===== config.mk =====
export PLATFORM = asap7
export DESIGN_NAME = execute_store_queue_flat
export DESIGN_NICKNAME = d
export VERILOG_FILES = /design/src/rtl/execute_store_queue_if.sv /design/src/rtl/execute_store_queue.sv /design/src/flat_wrapper.sv
export SDC_FILE = /design/constraint.sdc
export NUM_CORES = 1
export LEC_CHECK = 0
export ABC_AREA = 1
export BUFFER_PORTS_ARGS = -buffer_cell BUFx3_ASAP7_75t_R
export CAP_MARGIN = 20
export CELL_PAD_IN_SITES_DETAIL_PLACEMENT = 0
export CELL_PAD_IN_SITES_GLOBAL_PLACEMENT = 1
export CORE_UTILIZATION = 51
export CORNER = TC
export CTS_CLUSTER_DIAMETER = 15
export CTS_CLUSTER_SIZE = 28
export DETAILED_ROUTE_END_ITERATION = 12
export GPL_ROUTABILITY_DRIVEN = 0
export HOLD_SLACK_MARGIN = 12.0
export PLACE_DENSITY_LB_ADDON = 0.1
export REMOVE_ABC_BUFFERS = 1
export SYNTH_ARGS = -nofsm -noshare
export SYNTH_HDL_FRONTEND = slang
export SYNTH_SLANG_ARGS = --single-unit
export TNS_END_PERCENT = 1

===== constraint.sdc =====
# times in ps, capacitances in fF
create_clock -name clk -period 530 [get_ports clk]
set_input_delay 53 -clock clk [delete_from_list [all_inputs] [get_ports clk]]
set_output_delay 53 -clock clk [all_outputs]
set_load 3 [all_outputs]

===== src/rtl/execute_store_queue_if.sv =====
// Pipeline-side and memory-side signals of the store queue.
// slave  : the store queue itself.
// master : whoever drives instructions, the memory port and the load hazard probe.
interface execute_store_queue_if #(
    parameter int DATA_W = 32,
    parameter int ADDR_W = 32,
    parameter int DEPTH  = 4
);
    localparam int CNT_W = $clog2(DEPTH + 1);

    logic [6:0]          decode_opcode;
    logic [2:0]          decode_funct3;
    logic [ADDR_W-1:0]   decode_imm;
    logic [ADDR_W-1:0]   read_rs1_val;
    logic [DATA_W-1:0]   read_rs2_val;
    logic                read_valid;
    logic                processing;
    logic                valid;
    logic [5:0]          exception_num_out;
    logic                exception_valid_out;
    logic [ADDR_W-1:0]   mem_addr;
    logic [DATA_W-1:0]   mem_data;
    logic [DATA_W/8-1:0] mem_strb;
    logic                mem_valid;
    logic                mem_ready;
    logic [ADDR_W-1:0]   hazard_addr;
    logic                hazard_hit;
    logic [CNT_W-1:0]    count;
    logic                empty;

    modport slave (
        input  decode_opcode, decode_funct3, decode_imm, read_rs1_val, read_rs2_val,
               read_valid, mem_ready, hazard_addr,
        output processing, valid, exception_num_out, exception_valid_out,
               mem_addr, mem_data, mem_strb, mem_valid, hazard_hit, count, empty
    );

    modport master (
        output decode_opcode, decode_funct3, decode_imm, read_rs1_val, read_rs2_val,
               read_valid, mem_ready, hazard_addr,
        input  processing, valid, exception_num_out, exception_valid_out,
               mem_addr, mem_data, mem_strb, mem_valid, hazard_hit, count, empty
    );
endinterface


===== src/rtl/execute_store_queue.sv =====
// Store execute stage with an in-order store buffer.
// Decodes SB/SH/SW(/SD), forms the effective address, flags misaligned
// stores, lane-positions data and strobes, buffers up to DEPTH stores and
// drains them over a valid/ready memory port. Loads can probe the buffer for
// a pending store to the same aligned word.
module execute_store_queue #(
    parameter int DATA_W = 32,
    parameter int ADDR_W = 32,
    parameter int DEPTH  = 4
) (
    input logic clk,
    input logic reset_n,
    execute_store_queue_if.slave bus
);
    localparam int NB    = DATA_W / 8;
    localparam int OFF_W = $clog2(NB);
    localparam int PTR_W = $clog2(DEPTH);
    localparam int CNT_W = $clog2(DEPTH + 1);

    localparam logic [6:0]        OP_STORE = 7'b0100011;
    localparam logic [ADDR_W-1:0] LOW_MASK = ADDR_W'(NB - 1);

    logic [ADDR_W-1:0] ent_addr [DEPTH];
    logic [DATA_W-1:0] ent_data [DEPTH];
    logic [NB-1:0]     ent_strb [DEPTH];
    logic [DEPTH-1:0]  ent_vld;
    logic [PTR_W-1:0]  wr_ptr;
    logic [PTR_W-1:0]  rd_ptr;
    logic [CNT_W-1:0]  cnt;

    logic [ADDR_W-1:0] eff_addr;
    logic [OFF_W-1:0]  off;
    logic              known;
    logic              misaligned;
    logic [DATA_W-1:0] size_mask;
    logic [NB-1:0]     strb_base;
    logic [DATA_W-1:0] lane_data;
    logic [NB-1:0]     lane_strb;
    logic              full;
    logic              is_empty;
    logic              enq;
    logic              deq;
    logic              hit;

    assign eff_addr = bus.read_rs1_val + bus.decode_imm;
    assign off      = eff_addr[OFF_W-1:0];

    // Decode the access size; SD only exists on a 64-bit datapath.
    always_comb begin
        known      = 1'b0;
        misaligned = 1'b0;
        size_mask  = '0;
        strb_base  = '0;
        if (bus.decode_opcode == OP_STORE) begin
            case (bus.decode_funct3)
                3'b000: begin
                    known          = 1'b1;
                    size_mask[7:0] = '1;
                    strb_base[0]   = 1'b1;
                end
                3'b001: begin
                    known           = 1'b1;
                    misaligned      = eff_addr[0];
                    size_mask[15:0] = '1;
                    strb_base[1:0]  = '1;
                end
                3'b010: begin
                    known           = 1'b1;
                    misaligned      = |eff_addr[1:0];
                    size_mask[31:0] = '1;
                    strb_base[3:0]  = '1;
                end
                3'b011: begin
                    known      = (DATA_W == 64);
                    misaligned = |eff_addr[2:0];
                    size_mask  = '1;
                    strb_base  = '1;
                end
                default: ;
            endcase
        end
    end

    assign lane_data = (bus.read_rs2_val & size_mask) << {off, 3'b000};
    assign lane_strb = strb_base << off;

    // Fullness comes from the registered count only: a dequeue this cycle
    // does not free a slot for an enqueue until the next cycle.
    assign full     = (cnt == CNT_W'(DEPTH));
    assign is_empty = (cnt == '0);
    assign enq      = bus.processing && !misaligned && !full;
    assign deq      = !is_empty && bus.mem_ready;

    assign bus.processing          = bus.read_valid && known;
    assign bus.valid               = bus.processing && (misaligned || !full);
    assign bus.exception_valid_out = bus.processing && misaligned;
    assign bus.exception_num_out   = 6'd6;

    assign bus.mem_valid = !is_empty;
    assign bus.mem_addr  = is_empty ? '0 : ent_addr[rd_ptr];
    assign bus.mem_data  = is_empty ? '0 : ent_data[rd_ptr];
    assign bus.mem_strb  = is_empty ? '0 : ent_strb[rd_ptr];
    assign bus.count     = cnt;
    assign bus.empty     = is_empty;
    assign bus.hazard_hit = hit;

    // Hazard probe against buffered stores only (not the one being written).
    always_comb begin
        hit = 1'b0;
        for (int i = 0; i < DEPTH; i++) begin
            if (ent_vld[i] && (ent_addr[i] == (bus.hazard_addr & ~LOW_MASK))) begin
                hit = 1'b1;
            end
        end
    end

    // Buffer write/read pointers, occupancy and entry payloads.
    always_ff @(posedge clk) begin
        if (!reset_n) begin
            wr_ptr  <= '0;
            rd_ptr  <= '0;
            cnt     <= '0;
            ent_vld <= '0;
        end else begin
            if (enq) begin
                ent_addr[wr_ptr] <= {eff_addr[ADDR_W-1:OFF_W], {OFF_W{1'b0}}};
                ent_data[wr_ptr] <= lane_data;
                ent_strb[wr_ptr] <= lane_strb;
                ent_vld[wr_ptr]  <= 1'b1;
                wr_ptr           <= wr_ptr + 1'b1;
            end
            if (deq) begin
                ent_vld[rd_ptr] <= 1'b0;
                rd_ptr          <= rd_ptr + 1'b1;
            end
            case ({enq, deq})
                2'b10:   cnt <= cnt + 1'b1;
                2'b01:   cnt <= cnt - 1'b1;
                default: cnt <= cnt;
            endcase
        end
    end
endmodule


===== src/flat_wrapper.sv =====
// flat-port wrapper written by rule: the top's interface ports become plain ports
module execute_store_queue_flat 
#(
    parameter int DATA_W = 32,
    parameter int ADDR_W = 32,
    parameter int DEPTH  = 4
)
  (clk, reset_n, bus_decode_opcode, bus_decode_funct3, bus_decode_imm, bus_read_rs1_val, bus_read_rs2_val, bus_read_valid, bus_mem_ready, bus_hazard_addr, bus_processing, bus_valid, bus_exception_num_out, bus_exception_valid_out, bus_mem_addr, bus_mem_data, bus_mem_strb, bus_mem_valid, bus_hazard_hit, bus_count, bus_empty);
  execute_store_queue_if #(.DATA_W(DATA_W), .ADDR_W(ADDR_W), .DEPTH(DEPTH)) bus_i ();
  input logic clk;
  input logic reset_n;
  input wire logic [$bits(bus_i.decode_opcode)-1:0] bus_decode_opcode;
  input wire logic [$bits(bus_i.decode_funct3)-1:0] bus_decode_funct3;
  input wire logic [$bits(bus_i.decode_imm)-1:0] bus_decode_imm;
  input wire logic [$bits(bus_i.read_rs1_val)-1:0] bus_read_rs1_val;
  input wire logic [$bits(bus_i.read_rs2_val)-1:0] bus_read_rs2_val;
  input wire logic [$bits(bus_i.read_valid)-1:0] bus_read_valid;
  input wire logic [$bits(bus_i.mem_ready)-1:0] bus_mem_ready;
  input wire logic [$bits(bus_i.hazard_addr)-1:0] bus_hazard_addr;
  output wire logic [$bits(bus_i.processing)-1:0] bus_processing;
  output wire logic [$bits(bus_i.valid)-1:0] bus_valid;
  output wire logic [$bits(bus_i.exception_num_out)-1:0] bus_exception_num_out;
  output wire logic [$bits(bus_i.exception_valid_out)-1:0] bus_exception_valid_out;
  output wire logic [$bits(bus_i.mem_addr)-1:0] bus_mem_addr;
  output wire logic [$bits(bus_i.mem_data)-1:0] bus_mem_data;
  output wire logic [$bits(bus_i.mem_strb)-1:0] bus_mem_strb;
  output wire logic [$bits(bus_i.mem_valid)-1:0] bus_mem_valid;
  output wire logic [$bits(bus_i.hazard_hit)-1:0] bus_hazard_hit;
  output wire logic [$bits(bus_i.count)-1:0] bus_count;
  output wire logic [$bits(bus_i.empty)-1:0] bus_empty;
  assign bus_i.decode_opcode = bus_decode_opcode;
  assign bus_i.decode_funct3 = bus_decode_funct3;
  assign bus_i.decode_imm = bus_decode_imm;
  assign bus_i.read_rs1_val = bus_read_rs1_val;
  assign bus_i.read_rs2_val = bus_read_rs2_val;
  assign bus_i.read_valid = bus_read_valid;
  assign bus_i.mem_ready = bus_mem_ready;
  assign bus_i.hazard_addr = bus_hazard_addr;
  assign bus_processing = bus_i.processing;
  assign bus_valid = bus_i.valid;
  assign bus_exception_num_out = bus_i.exception_num_out;
  assign bus_exception_valid_out = bus_i.exception_valid_out;
  assign bus_mem_addr = bus_i.mem_addr;
  assign bus_mem_data = bus_i.mem_data;
  assign bus_mem_strb = bus_i.mem_strb;
  assign bus_mem_valid = bus_i.mem_valid;
  assign bus_hazard_hit = bus_i.hazard_hit;
  assign bus_count = bus_i.count;
  assign bus_empty = bus_i.empty;
  execute_store_queue #(.DATA_W(DATA_W), .ADDR_W(ADDR_W), .DEPTH(DEPTH)) u_core (.clk(clk), .reset_n(reset_n), .bus(bus_i));
endmodule

==> metrics.txt, run 1 <==
Adder-Cell Fraction of Synth Area 0.1130%; worst rel slew slack 33.13%; Synth Instances 2528; Final Slew Violations 0; Via-to-Cell Ratio 8.205; Layout Cell Area excl Fill 319.5 um2; latest clock arrival within the worst-skew pair 88 ps; xor/xnor share of the synthesized area 6.434%; Worst Hold End u_core.ent_data[2][24]; final net count 2800; largest family of logic cells by synthesized area compound AO/OA/AOI/OAI gates; beginning of the worst hold path bus_read_rs2_val[24]; ANT nets after route 0; Worst Hold Path Cells 5; post-DR wirelength/cell 2.897 um; drt first-iter violations 324; worst r2r dst u_core.ent_addr[3][23]; row count 89; leakage power 296.5 nW; Switching Fraction 30.72%; share of cells above drive strength 1 17.26%; sequential fraction of the synthesis area 27.23%; dpl cells 2806; I/O pin count 225; Pint 0.8811 mW; Die Width 26.12 um; area share of and/or/nand/nor cells after synthesis 13.81%; CTS Buffer Depth 3; clk sink count 277; area of the multi-input gates 185.9 um2; max cap viols 0; Setup TNS 0 ps; gr ovfl total 0; CTS Buf Count 13; clock root cell BUFx8; Area Growth Syn to Fin 7.692%; post-layout util 55.20%; R2R depth 8; Data arrival, critical path 421 ps; Yosys cell types 39; DP Wirelength 5945 um; clock slew at reported path FFs 23 ps; Gate power share 21.9%; Max IR drop VDD 0.002379 V; overall routed net length 8218 um; GRT Overall Usage 14.26%; Resized Gates After CTS 0; R2R setup slack 131 ps; pwr dens 3982 nW/um2; # DRC 0; Post-CTS Setup Repair Bufs 0; Period minus WS final 473.9 ps; CTS tree built; Setup Skew 9.403 ps; WP data required 477 ps; switching power 0.3908 mW; final setup margin 56.11 ps; Post-synth top flop DFFHQNx1; Die Footprint 682.1 um2; pin count of the biggest net entering global routing 133; DRT Pass-1 Iters 7; H-tree levels 1; Compound-Gate Fraction of Synth Area 42.33%; final instance count without filler cells 2837; synthesis warning total 1; first-pass GRT wire length 12040 um; via count 23280; PortBufs 214; worst min-delay path category in2reg; # diodes 0; Tcrit/Tclk final 89.41%; crit end category primary output; pre-CTS WS 68.94 ps; worst-margin pin slew 214.0 ps; synthesized area 296.6 um2; RSZ-0062 raised after global routing false; initial core utilization 51.26%; mean post-synth cell area 0.1173 um2; WS Path Type reg2out; Reg area 80.82 um2; status completed; Async SR Flop Fraction 0%; Die Ht 26.12 um; power share of the sequential group 48.8%; critical path peak fanout 81; launching point of the worst reg2reg path u_core.bus.count[1]; Placed Area 313.1 um2; Final setup viols 0; # fillers 3200; vias in the first global route 20820; Highest Clock Rate 2.110 GHz; Seq cells post-synth 277; Overall Power 1.272 mW; Core ar. 578.7 um2; startpoint types register; endpoints failing hold 0; Clk network pwr share 29.2%; Hold WS 19.25 ps
## power by group through the flow
| stage | Sequential [mW] | Combinational, mW | Clock [mW] |
|---|---|---|---|
| 2_1_floorplan | 0.646 | 0.194 | 0 |
| 3_3_place_gp | 0.646 | 0.275 | 0 |
| 3_5_place_dp | 0.646 | 0.276 | 0 |
| 4_1_cts | 0.622 | 0.278 | 0.374 |
| 5_1_grt | 0.620 | 0.291 | 0.388 |
| 6_report | 0.621 | 0.279 | 0.372 |
## worst max path at each step
| stage | slack, ps | cells after the start | start | end |
|---|---|---|---|---|
| after floorplan | -1443 | 4 | reset_n | u_core.ent_addr[0][10] |
| after global placement | 75 | 12 | bus_read_rs1_val[0] | u_core.ent_addr[3][23] |
| after detailed placement | 69 | 12 | bus_decode_imm[1] | u_core.ent_addr[3][23] |
| after CTS | 79 | 4 | u_core.bus.count[1] | bus_mem_addr[4] |
| after global routing | 59 | 6 | register | bus_mem_addr[4] |
| final | 56 | 6 | register | bus_mem_addr[4] |
## kinds of logic after synthesis
| family | after synthesis |
|---|---|
| compound gates | 1133 |
| buf+inv | 559 |
| simple gates | 436 |
| flops | 277 |
| xor+xnor | 119 |
| fa+ha+maj | 2 |
| other cells | 2 |
## Yosys cell counts, types with 8 or more instances
cell type / number / area, um2
OAI21x1: 581 / 67.77
INVx1: 397 / 17.36
AO21x1: 287 / 25.11
DFFHQNx1: 277 / 80.77
NAND2x1: 172 / 15.05
AOI21x1: 158 / 18.43
NOR2x1: 139 / 12.16
BUFx2: 132 / 9.623
AO22x1: 65 / 8.529
XNOR2x2: 60 / 9.623
XOR2x2: 59 / 9.462
AND3x1: 35 / 3.062
OR4x1: 28 / 2.858
AND2x2: 24 / 2.100
BUFx3: 16 / 1.400
OAI22x1: 14 / 2.041
NAND3x1: 12 / 1.925
OA21x2: 11 / 1.123
NOR3x1: 8 / 1.283
## state kept, by name, summed over array words and instances, names as in the netlist, named ones only
name,cells
u_core.rd_ptr,2
u_core.ent_vld,4
u_core.wr_ptr,2
u_core.bus.count,3
u_core.ent_addr,120
u_core.ent_data,128
u_core.ent_strb,16
## final cells by class
type / count / share of cell area [%]
multi-input cells: 1690 / 58.20
flip-flops and latches: 277 / 25.30
repair buffers: 262 / 7.818
inverters: 405 / 5.623
well taps: 178 / 1.625
clock buffers: 16 / 1.278
tie cells: 8 / 0.1095
clock inverters: 1 / 0.04564
## placed cells by master (no fill, tap or decap), types with 3 or more instances in the layout
cell / n
NOR3x1: 8
OA21x2: 11
BUFx8: 3
OAI22x1: 14
NAND3x1: 12
BUFx16f: 10
AO22x1: 65
AND2x2: 24
AO21x1: 287
AND4x1: 3
NOR2x1: 139
INVx2: 9
BUFx6f: 18
XOR2x2: 59
AOI211x1: 5
TIELOx1: 6
AND3x1: 35
OAI21x1: 581
NAND2x2: 4
BUFx3: 229
AOI21x1: 158
XNOR2x2: 60
INVx1: 393
OR2x2: 3
NAND2x1: 172
BUFx24: 3
BUFx2: 13
OR4x1: 28
DFFHQNx1: 275
AO32x1: 4
OR3x1: 4
AOI22x1: 7
## critical path, cell delays in order, from the launching register on
cell      delay [ps]
DFFHQNx3          76
BUFx6f            37
BUFx24            55
AO21x1            38
AO21x1            26
AOI21x1           18
BUFx3             29
## per-layer routing
metal / wire length (um) / up-vias / GRT usage (%)
M1: - / 8627 / -
M2: 2949 / 12900 / 32.29
M3: 4222 / 1535 / 30.99
M4: 790 / 217 / 2.937
M5: 254 / 2 / 2.571
M6: 0 / 2 / 0
M7: 1 / - / 0
## timing repair
item | in CTS | in global routing
endpoints found under the setup margin | 0 | 0
hold buffers | 11 | 0
endpoints found under the hold margin | 52 | 0
Power figures use the tool's default switching activity.
==> run 2, diff against run 1 <==
--- a/config.mk
+++ b/config.mk
@@ -10,8 +10,9 @@
 export CAP_MARGIN = 20
 export CELL_PAD_IN_SITES_DETAIL_PLACEMENT = 0
 export CELL_PAD_IN_SITES_GLOBAL_PLACEMENT = 1
-export CORE_UTILIZATION = 51
+export CORE_UTILIZATION = 52
 export CORNER = TC
+export CTS_BUF_LIST = BUFx4_ASAP7_75t_R
 export CTS_CLUSTER_DIAMETER = 15
 export CTS_CLUSTER_SIZE = 28
 export DETAILED_ROUTE_END_ITERATION = 12
@@ -22,4 +23,4 @@
 export SYNTH_ARGS = -nofsm -noshare
 export SYNTH_HDL_FRONTEND = slang
 export SYNTH_SLANG_ARGS = --single-unit
-export TNS_END_PERCENT = 1
+export TNS_END_PERCENT = 5
==> run 2 against run 1 <==
  * Final area up 0.23%
  * Clock-buffer cell count is 1 higher
  * Clock skew is 3.6 ps lower
  * Die area down 1.8%
  * Sequential power down 0.6%
  * Cell count increased by 1.8%
  * Maximum frequency down 3.4%
  * Sequential cell count stayed put
  * Hold slack lost 5.1 ps
  * Sequential share of layout area fell by 0.059 points
  * Critical path depth unchanged
  * Critical endpoint is now bus_mem_addr[31]
  * Largest cell class unchanged
  * Largest power group unchanged
==> metrics.txt, run 2 (synthesis gave the netlist of run 1 again) <==
Resized Gates After CTS 0; WP data required 477 ps; beginning of the worst hold path bus_read_rs1_val[29]; Buf/Inv on CP 3; dpl cells 2803; Area Growth Syn to Fin 7.942%; pin count of the biggest net entering global routing 133; Clk network pwr share 21.7%; Switching Fraction 32.57%; CTS Buffer Depth 3; ANT nets after route 0; Post-CTS Setup Repair Bufs 0; post-DR wirelength/cell 2.866 um; # DRC 0; worst-margin pin slew 245.8 ps; DRT Pass-1 Iters 4; top flop regs u_core.ent_data: 128 flops, u_core.ent_addr: 120 flops, u_core.ent_strb: 16 flops; CTS tree built; max reg flops 128; DP Wirelength 5993 um; crit end category primary output; Via-to-Cell Ratio 8.138; worst rel slew slack 23.19%; Die Ht 25.88 um; first-pass GRT wire length 12140 um; launching point of the worst reg2reg path u_core.bus.count[1]; endpoints failing hold 0; critical path peak fanout 58; Gate power share 24.8%; final instance count without filler cells 2888; Max IR drop VDD 0.001854 V; M3 usage 31.73%; Reg area 80.82 um2; Tcrit/Tclk final 92.54%; Setup Skew 5.764 ps; I/O pin count 225; GRT Overall Usage 14.50%; Final Slew Violations 0; vias in the first global route 21170; R2R depth 9; Reg with most FFs u_core.ent_data; routing usage on M2 33.05%; CP dominant cell by count AO21x1; overall routed net length 8278 um; initial core utilization 52.43%; final net count 2852; routed wl M4 749 um; Worst Hold Path Cells 5; CP peak stage delay 84 ps; H-tree levels 1; latest clock arrival within the worst-skew pair 102 ps; switching power 0.3755 mW; worst min-delay path category in2reg; WS Path Type reg2out; drt first-iter violations 321; # diodes 0; via count 23500; clock root cell BUFx4; Setup TNS 0 ps; CTS Buf Count 13; share of cells above drive strength 1 18.88%; crit-path cells INVx3, BUFx6f, AO21x1, AO21x1, AOI21x1, BUFx3; Die Width 25.88 um; Highest Clock Rate 2.039 GHz; M3 wire length 4280 um; R2R setup slack 134 ps; pwr dens 3600 nW/um2; most common cell after layout, fill and taps aside OAI21x1; Top delay family on crit path buffers and inverters; worst r2r dst u_core.ent_addr[1][15]; Final setup viols 0; most frequent cells in the layout 581 x OAI21x1, 393 x INVx1, 287 x AO21x1, 275 x DFFHQNx1, 231 x BUFx3; area of the multi-input gates 185.9 um2; RSZ-0062 raised after global routing false; Slowest-stage cell, CP DFFHQNx3; PortBufs 214; clk sink count 277; Data arrival, critical path 437 ps; max cap viols 0; Most Crowded Layer GR M2; Worst Hold End u_core.ent_addr[3][27]; GRT M4 Usage 2.488%; # fillers 3269; Period minus WS final 490.5 ps; startpoint types register; Pint 0.7770 mW; clock slew at reported path FFs 53 ps; Die Footprint 670.0 um2; M2 Wirelength 3016 um; status completed; row count 88; gr ovfl total 0; leakage power 294.5 nW; Post-CTS Hold Buffers 65; Core ar. 565.8 um2; power share of the sequential group 53.6%
[run 2: cell count changes in the layout (fill, tap and decap cells not counted)]
cell	before	now
BUFx24	3	2
BUFx4	0	17
BUFx2	13	65
BUFx10	2	1
BUFx16f	10	0
BUFx8	3	0
INVx2	9	10
BUFx3	229	231
INVx8	1	0
BUFx6f	18	15
[run 2: stage by stage]
stage / setup WS [ps] / hold slack, ps / cell area [um2] / power, mW / util [%]
after floorplan: -1443 / 51.63 / 284.9 / 0.8403 / -
after global placement: 73.83 / 58.18 / 312.8 / 0.9201 / 55.28
after detailed placement: 71.68 / 58.53 / 312.8 / 0.9211 / 55.28
after CTS: 51.57 / 12.86 / 319.3 / 1.148 / 56.44
after global routing: 25.35 / 12.76 / 320.2 / 1.175 / 56.59
final: 39.54 / 14.17 / 320.2 / 1.153 / 56.59
[run 2: worst max-delay path by stage]
stage | startpoint | to | slack, ps | cells past startpoint
after CTS | register | bus_mem_addr[17] | 52 | 6
after global placement | bus_decode_imm[1] | u_core.ent_addr[3][17] | 74 | 11
after global routing | register | bus_mem_addr[25] | 25 | 6
after detailed placement | bus_decode_imm[1] | u_core.ent_addr[3][17] | 72 | 11
final | register | bus_mem_addr[31] | 40 | 6
after floorplan | reset_n | u_core.ent_addr[0][10] | -1443 | 4
[run 2: cell type report]
| class | instances | area share (%) |
|---|---|---|
| timing repair buffer | 314 | 8.811 |
| tap | 176 | 1.603 |
| sequential | 277 | 25.24 |
| clock inverter | 1 | 0.01821 |
| clock buffer | 17 | 0.5418 |
| inverter | 405 | 5.610 |
| multi-input combinational | 1690 | 58.07 |
| tie | 8 | 0.1093 |
[run 2: routing by layer]
layer | vias to the layer above | part of all wire [%]
M1 | 8732 | -
M2 | 13110 | 36
M3 | 1454 | 52
M4 | 201 | 9.0
M5 | 2 | 2.7
M6 | 0 | 0.085
M7 | - | 0
[run 2: power groups by stage]
stage,Combinational [mW],Sequential (mW),Clock [mW]
floorplan,0.194,0.646,0
global placement,0.274,0.646,0
detailed placement,0.275,0.646,0
CTS,0.283,0.617,0.248
global route,0.296,0.618,0.262
finish,0.285,0.617,0.250
[run 2: worst register-to-register path: stages, from the launching register on]
cell and delay, ps:
DFFHQNx1 86, AND3x1 45, NOR3x1 33, NAND2x2 25, INVx4 18, NAND2x2 15
OR2x2 68, BUFx3 60, NAND2x1 19, NAND2x1 15
==> run 3, diff against run 2 <==
--- a/config.mk
+++ b/config.mk
@@ -5,7 +5,6 @@
 export SDC_FILE = /design/constraint.sdc
 export NUM_CORES = 1
 export LEC_CHECK = 0
-export ABC_AREA = 1
 export BUFFER_PORTS_ARGS = -buffer_cell BUFx3_ASAP7_75t_R
 export CAP_MARGIN = 20
 export CELL_PAD_IN_SITES_DETAIL_PLACEMENT = 0
==> run 3 against run 2 <==
  * Clock power fell by 3%
  * Final area fell by 16%
  * Critical path depth rose by 3
  * Setup slack got worse by 27 ps
  * Maximum frequency fell by 5.2%
  * Hold slack improved by 1.9 ps
  * Total power rose by 23%
  * Via count fell by 22%
  * Largest power group unchanged
==> metrics.txt, run 3 <==
status completed; M3 wire length 2953 um; clock root cell BUFx4; Max IR drop VDD 0.003572 V; startpoint types register; final net count 2312; max cap viols 0; # DRC 0; Top delay family on crit path simple AND/OR/NAND/NOR gates; Pint 0.9752 mW; commonest cells in the synthesized netlist 407 x NAND2x1, 340 x OA21x2, 277 x DFFHQNx1; post-DR wirelength/cell 2.592 um; most frequent cells in the layout 407 x NAND2x1, 340 x OA21x2, 275 x DFFHQNx1, 228 x BUFx3, 167 x INVx1; GRT Overall Usage 12.46%; PortBufs 214; CP peak stage delay 74 ps; worst r2r dst u_core.ent_data[3][21]; top-area cell type share of the netlist area 32.55%; pin count of the biggest net entering global routing 93; top cells by area, synth DFFHQNx1 33%, NAND2x1 14%, OA21x2 14%; worst min-delay path category in2reg; overall routed net length 6048 um; switching power 0.4408 mW; CTS Buffer Depth 3; Yosys cell types 37; WS Path Type reg2out; clk sink count 277; # diodes 0; beginning of the worst hold path bus_read_rs2_val[30]; endpoints failing hold 0; worst-margin pin slew 201.4 ps; leading area contributor after synthesis DFFHQNx1; CTS Buf Count 13; Setup Skew 9.345 ps; Die Ht 23.84 um; row count 80; Period minus WS final 517.4 ps; Clk network pwr share 17.1%; launching point of the worst reg2reg path u_core.bus.count[2]; M2 Wirelength 2317 um; gr ovfl total 0; WP data required 477 ps; sequential fraction of the synthesis area 32.55%; critical path peak fanout 3; R2R setup slack 78 ps; latest clock arrival within the worst-skew pair 102 ps; initial core utilization 52.65%; DP Wirelength 4380 um; Buf/Inv on CP 2; first-pass GRT wire length 9012 um; I/O pin count 225; synthesis warning total 1; Tcrit/Tclk final 97.62%; worst rel slew slack 37.06%; Placed Area 263.8 um2; Via-to-Cell Ratio 7.889; synthesized area 248.1 um2; CTS tree built; max reg flops 128; H-tree levels 1; Layout Cell Area excl Fill 270.0 um2; Hold WS 16.11 ps; Die Width 23.84 um; Die Footprint 568.5 um2; crit end category primary output; DRT Pass-1 Iters 4; RSZ-0062 raised after global routing false; Seq cells post-synth 277; via count 18410; share of cells above drive strength 1 48.46%; Overall Power 1.416 mW; Synth Instances 1988; leakage power 283.2 nW; Switching Fraction 31.13%; Reg with most FFs u_core.ent_data; pwr dens 5246 nW/um2; crit-path cells XNOR2x2, AO21x1, OR4x1, OR5x1, OR4x1, OR4x1, AND4x1, INVx1, BUFx3; Core ar. 471.2 um2; post-layout util 57.30%; Slowest-stage cell, CP DFFHQNx1; Post-synth top flop DFFHQNx1; Worst Hold Path Cells 4; clock slew at reported path FFs 51 ps; Highest Clock Rate 1.933 GHz; vias in the first global route 16640; power share of the sequential group 44.5%; mean post-synth cell area 0.1248 um2; Worst Hold End u_core.ent_data[2][30]; Gate power share 38.3%; top flop regs u_core.ent_data: 128 flops, u_core.ent_addr: 120 flops, u_core.ent_strb: 16 flops; CP dominant cell by count OR4x1; most common cell after layout, fill and taps aside NAND2x1; top-count cell post-synth NAND2x1; Final setup viols 0; ANT nets after route 0; drt first-iter violations 348; Final Slew Violations 0; routed wl M4 614 um; Area Growth Syn to Fin 8.814%; Async SR Flop Fraction 0%; Data arrival, critical path 464 ps; R2R depth 9; # fillers 2632
[run 3: cell types whose count changed after synthesis, sizes merged, moves of 144 or more]
cell | previous run | this run
INV | 405 | 168
NAND2 | 176 | 407
OA21 | 11 | 340
OAI21 | 581 | 3
AO21 | 287 | 66
AOI21 | 158 | 3
OA211 | 0 | 144
[run 3: timing repair]
item	in CTS	in global routing
endpoints found under the setup margin	0	6
hold buffers	52	5
hold endpoints to repair	129	13
gates resized for setup	0	0
setup buffers	0	1
[run 3: cell families (layout without fill, tap and decap cells)]
logic type	Yosys count	after routing	share of synthesized area [%]
xor+xnor	125	125	8.080
buf+inv	304	483	7.333
flops	277	277	32.55
simple gates	604	604	21.72
other cells	2	8	0.03526
compound gates	652	652	28.98
fa+ha+maj	24	24	1.299
[run 3: through the flow]
stage               cells  setup TNS (ps)  setup slack, ps
floorplan            1858         -101413           -564.2
global placement     2256               0            61.76
detailed placement   2256               0            57.06
CTS                  2327               0            20.33
global route         2333               0            9.405
finish               2333               0            12.60
[run 3: per-layer routing]
layer / track usage, % / vias to the layer above
M4: 3.312 / 163
M1: - / 7144
M3: 25.89 / 1055
M6: 0 / 0
M7: 0 / -
M2: 29.25 / 10040
M5: 2.040 / 2
[run 3: power groups by stage]
stage | Clock [mW] | Sequential [mW] | Combinational (mW)
final | 0.243 | 0.631 | 0.543
after global routing | 0.259 | 0.632 | 0.565
after CTS | 0.243 | 0.631 | 0.546
after detailed placement | 0 | 0.659 | 0.539
after global placement | 0 | 0.659 | 0.539
after floorplan | 0 | 0.663 | 0.359
[run 3: worst max-delay path by stage]
stage | startpoint | cells after the start | slack [ps] | end
detailed placement | bus_read_rs1_val[0] | 12 | 57 | u_core.ent_addr[3][22]
CTS | u_core.ent_addr[0][25] | 9 | 20 | bus_hazard_hit
global route | u_core.ent_addr[0][25] | 9 | 9 | bus_hazard_hit
finish | u_core.ent_addr[0][25] | 9 | 13 | bus_hazard_hit
global placement | bus_read_rs1_val[0] | 12 | 62 | u_core.ent_data[3][16]
floorplan | register | 2 | -564 | bus_mem_addr[10]
[run 3: worst reg2reg max path, stage by stage, from the launching register on]
cell,delay [ps]
DFFHQNx1,74
INVx1,21
AND3x1,22
OR4x1,54
AO21x1,40
OR2x2,35
OR3x1,40
BUFx6f,33
NAND2x1,89
OA21x2,28
[run 3: final cells by class]
class / instances / area, um2 / share of cell area, %
clock buffer: 17 / 1.735 / 0.6426
clock inverter: 2 / 0.1166 / 0.04320
inverter: 168 / 7.363 / 2.727
multi-input combinational: 1405 / 149.1 / 55.21
sequential: 277 / 80.82 / 29.93
tap: 160 / 4.666 / 1.728
tie: 8 / 0.3499 / 0.1296
timing repair buffer: 296 / 25.88 / 9.585
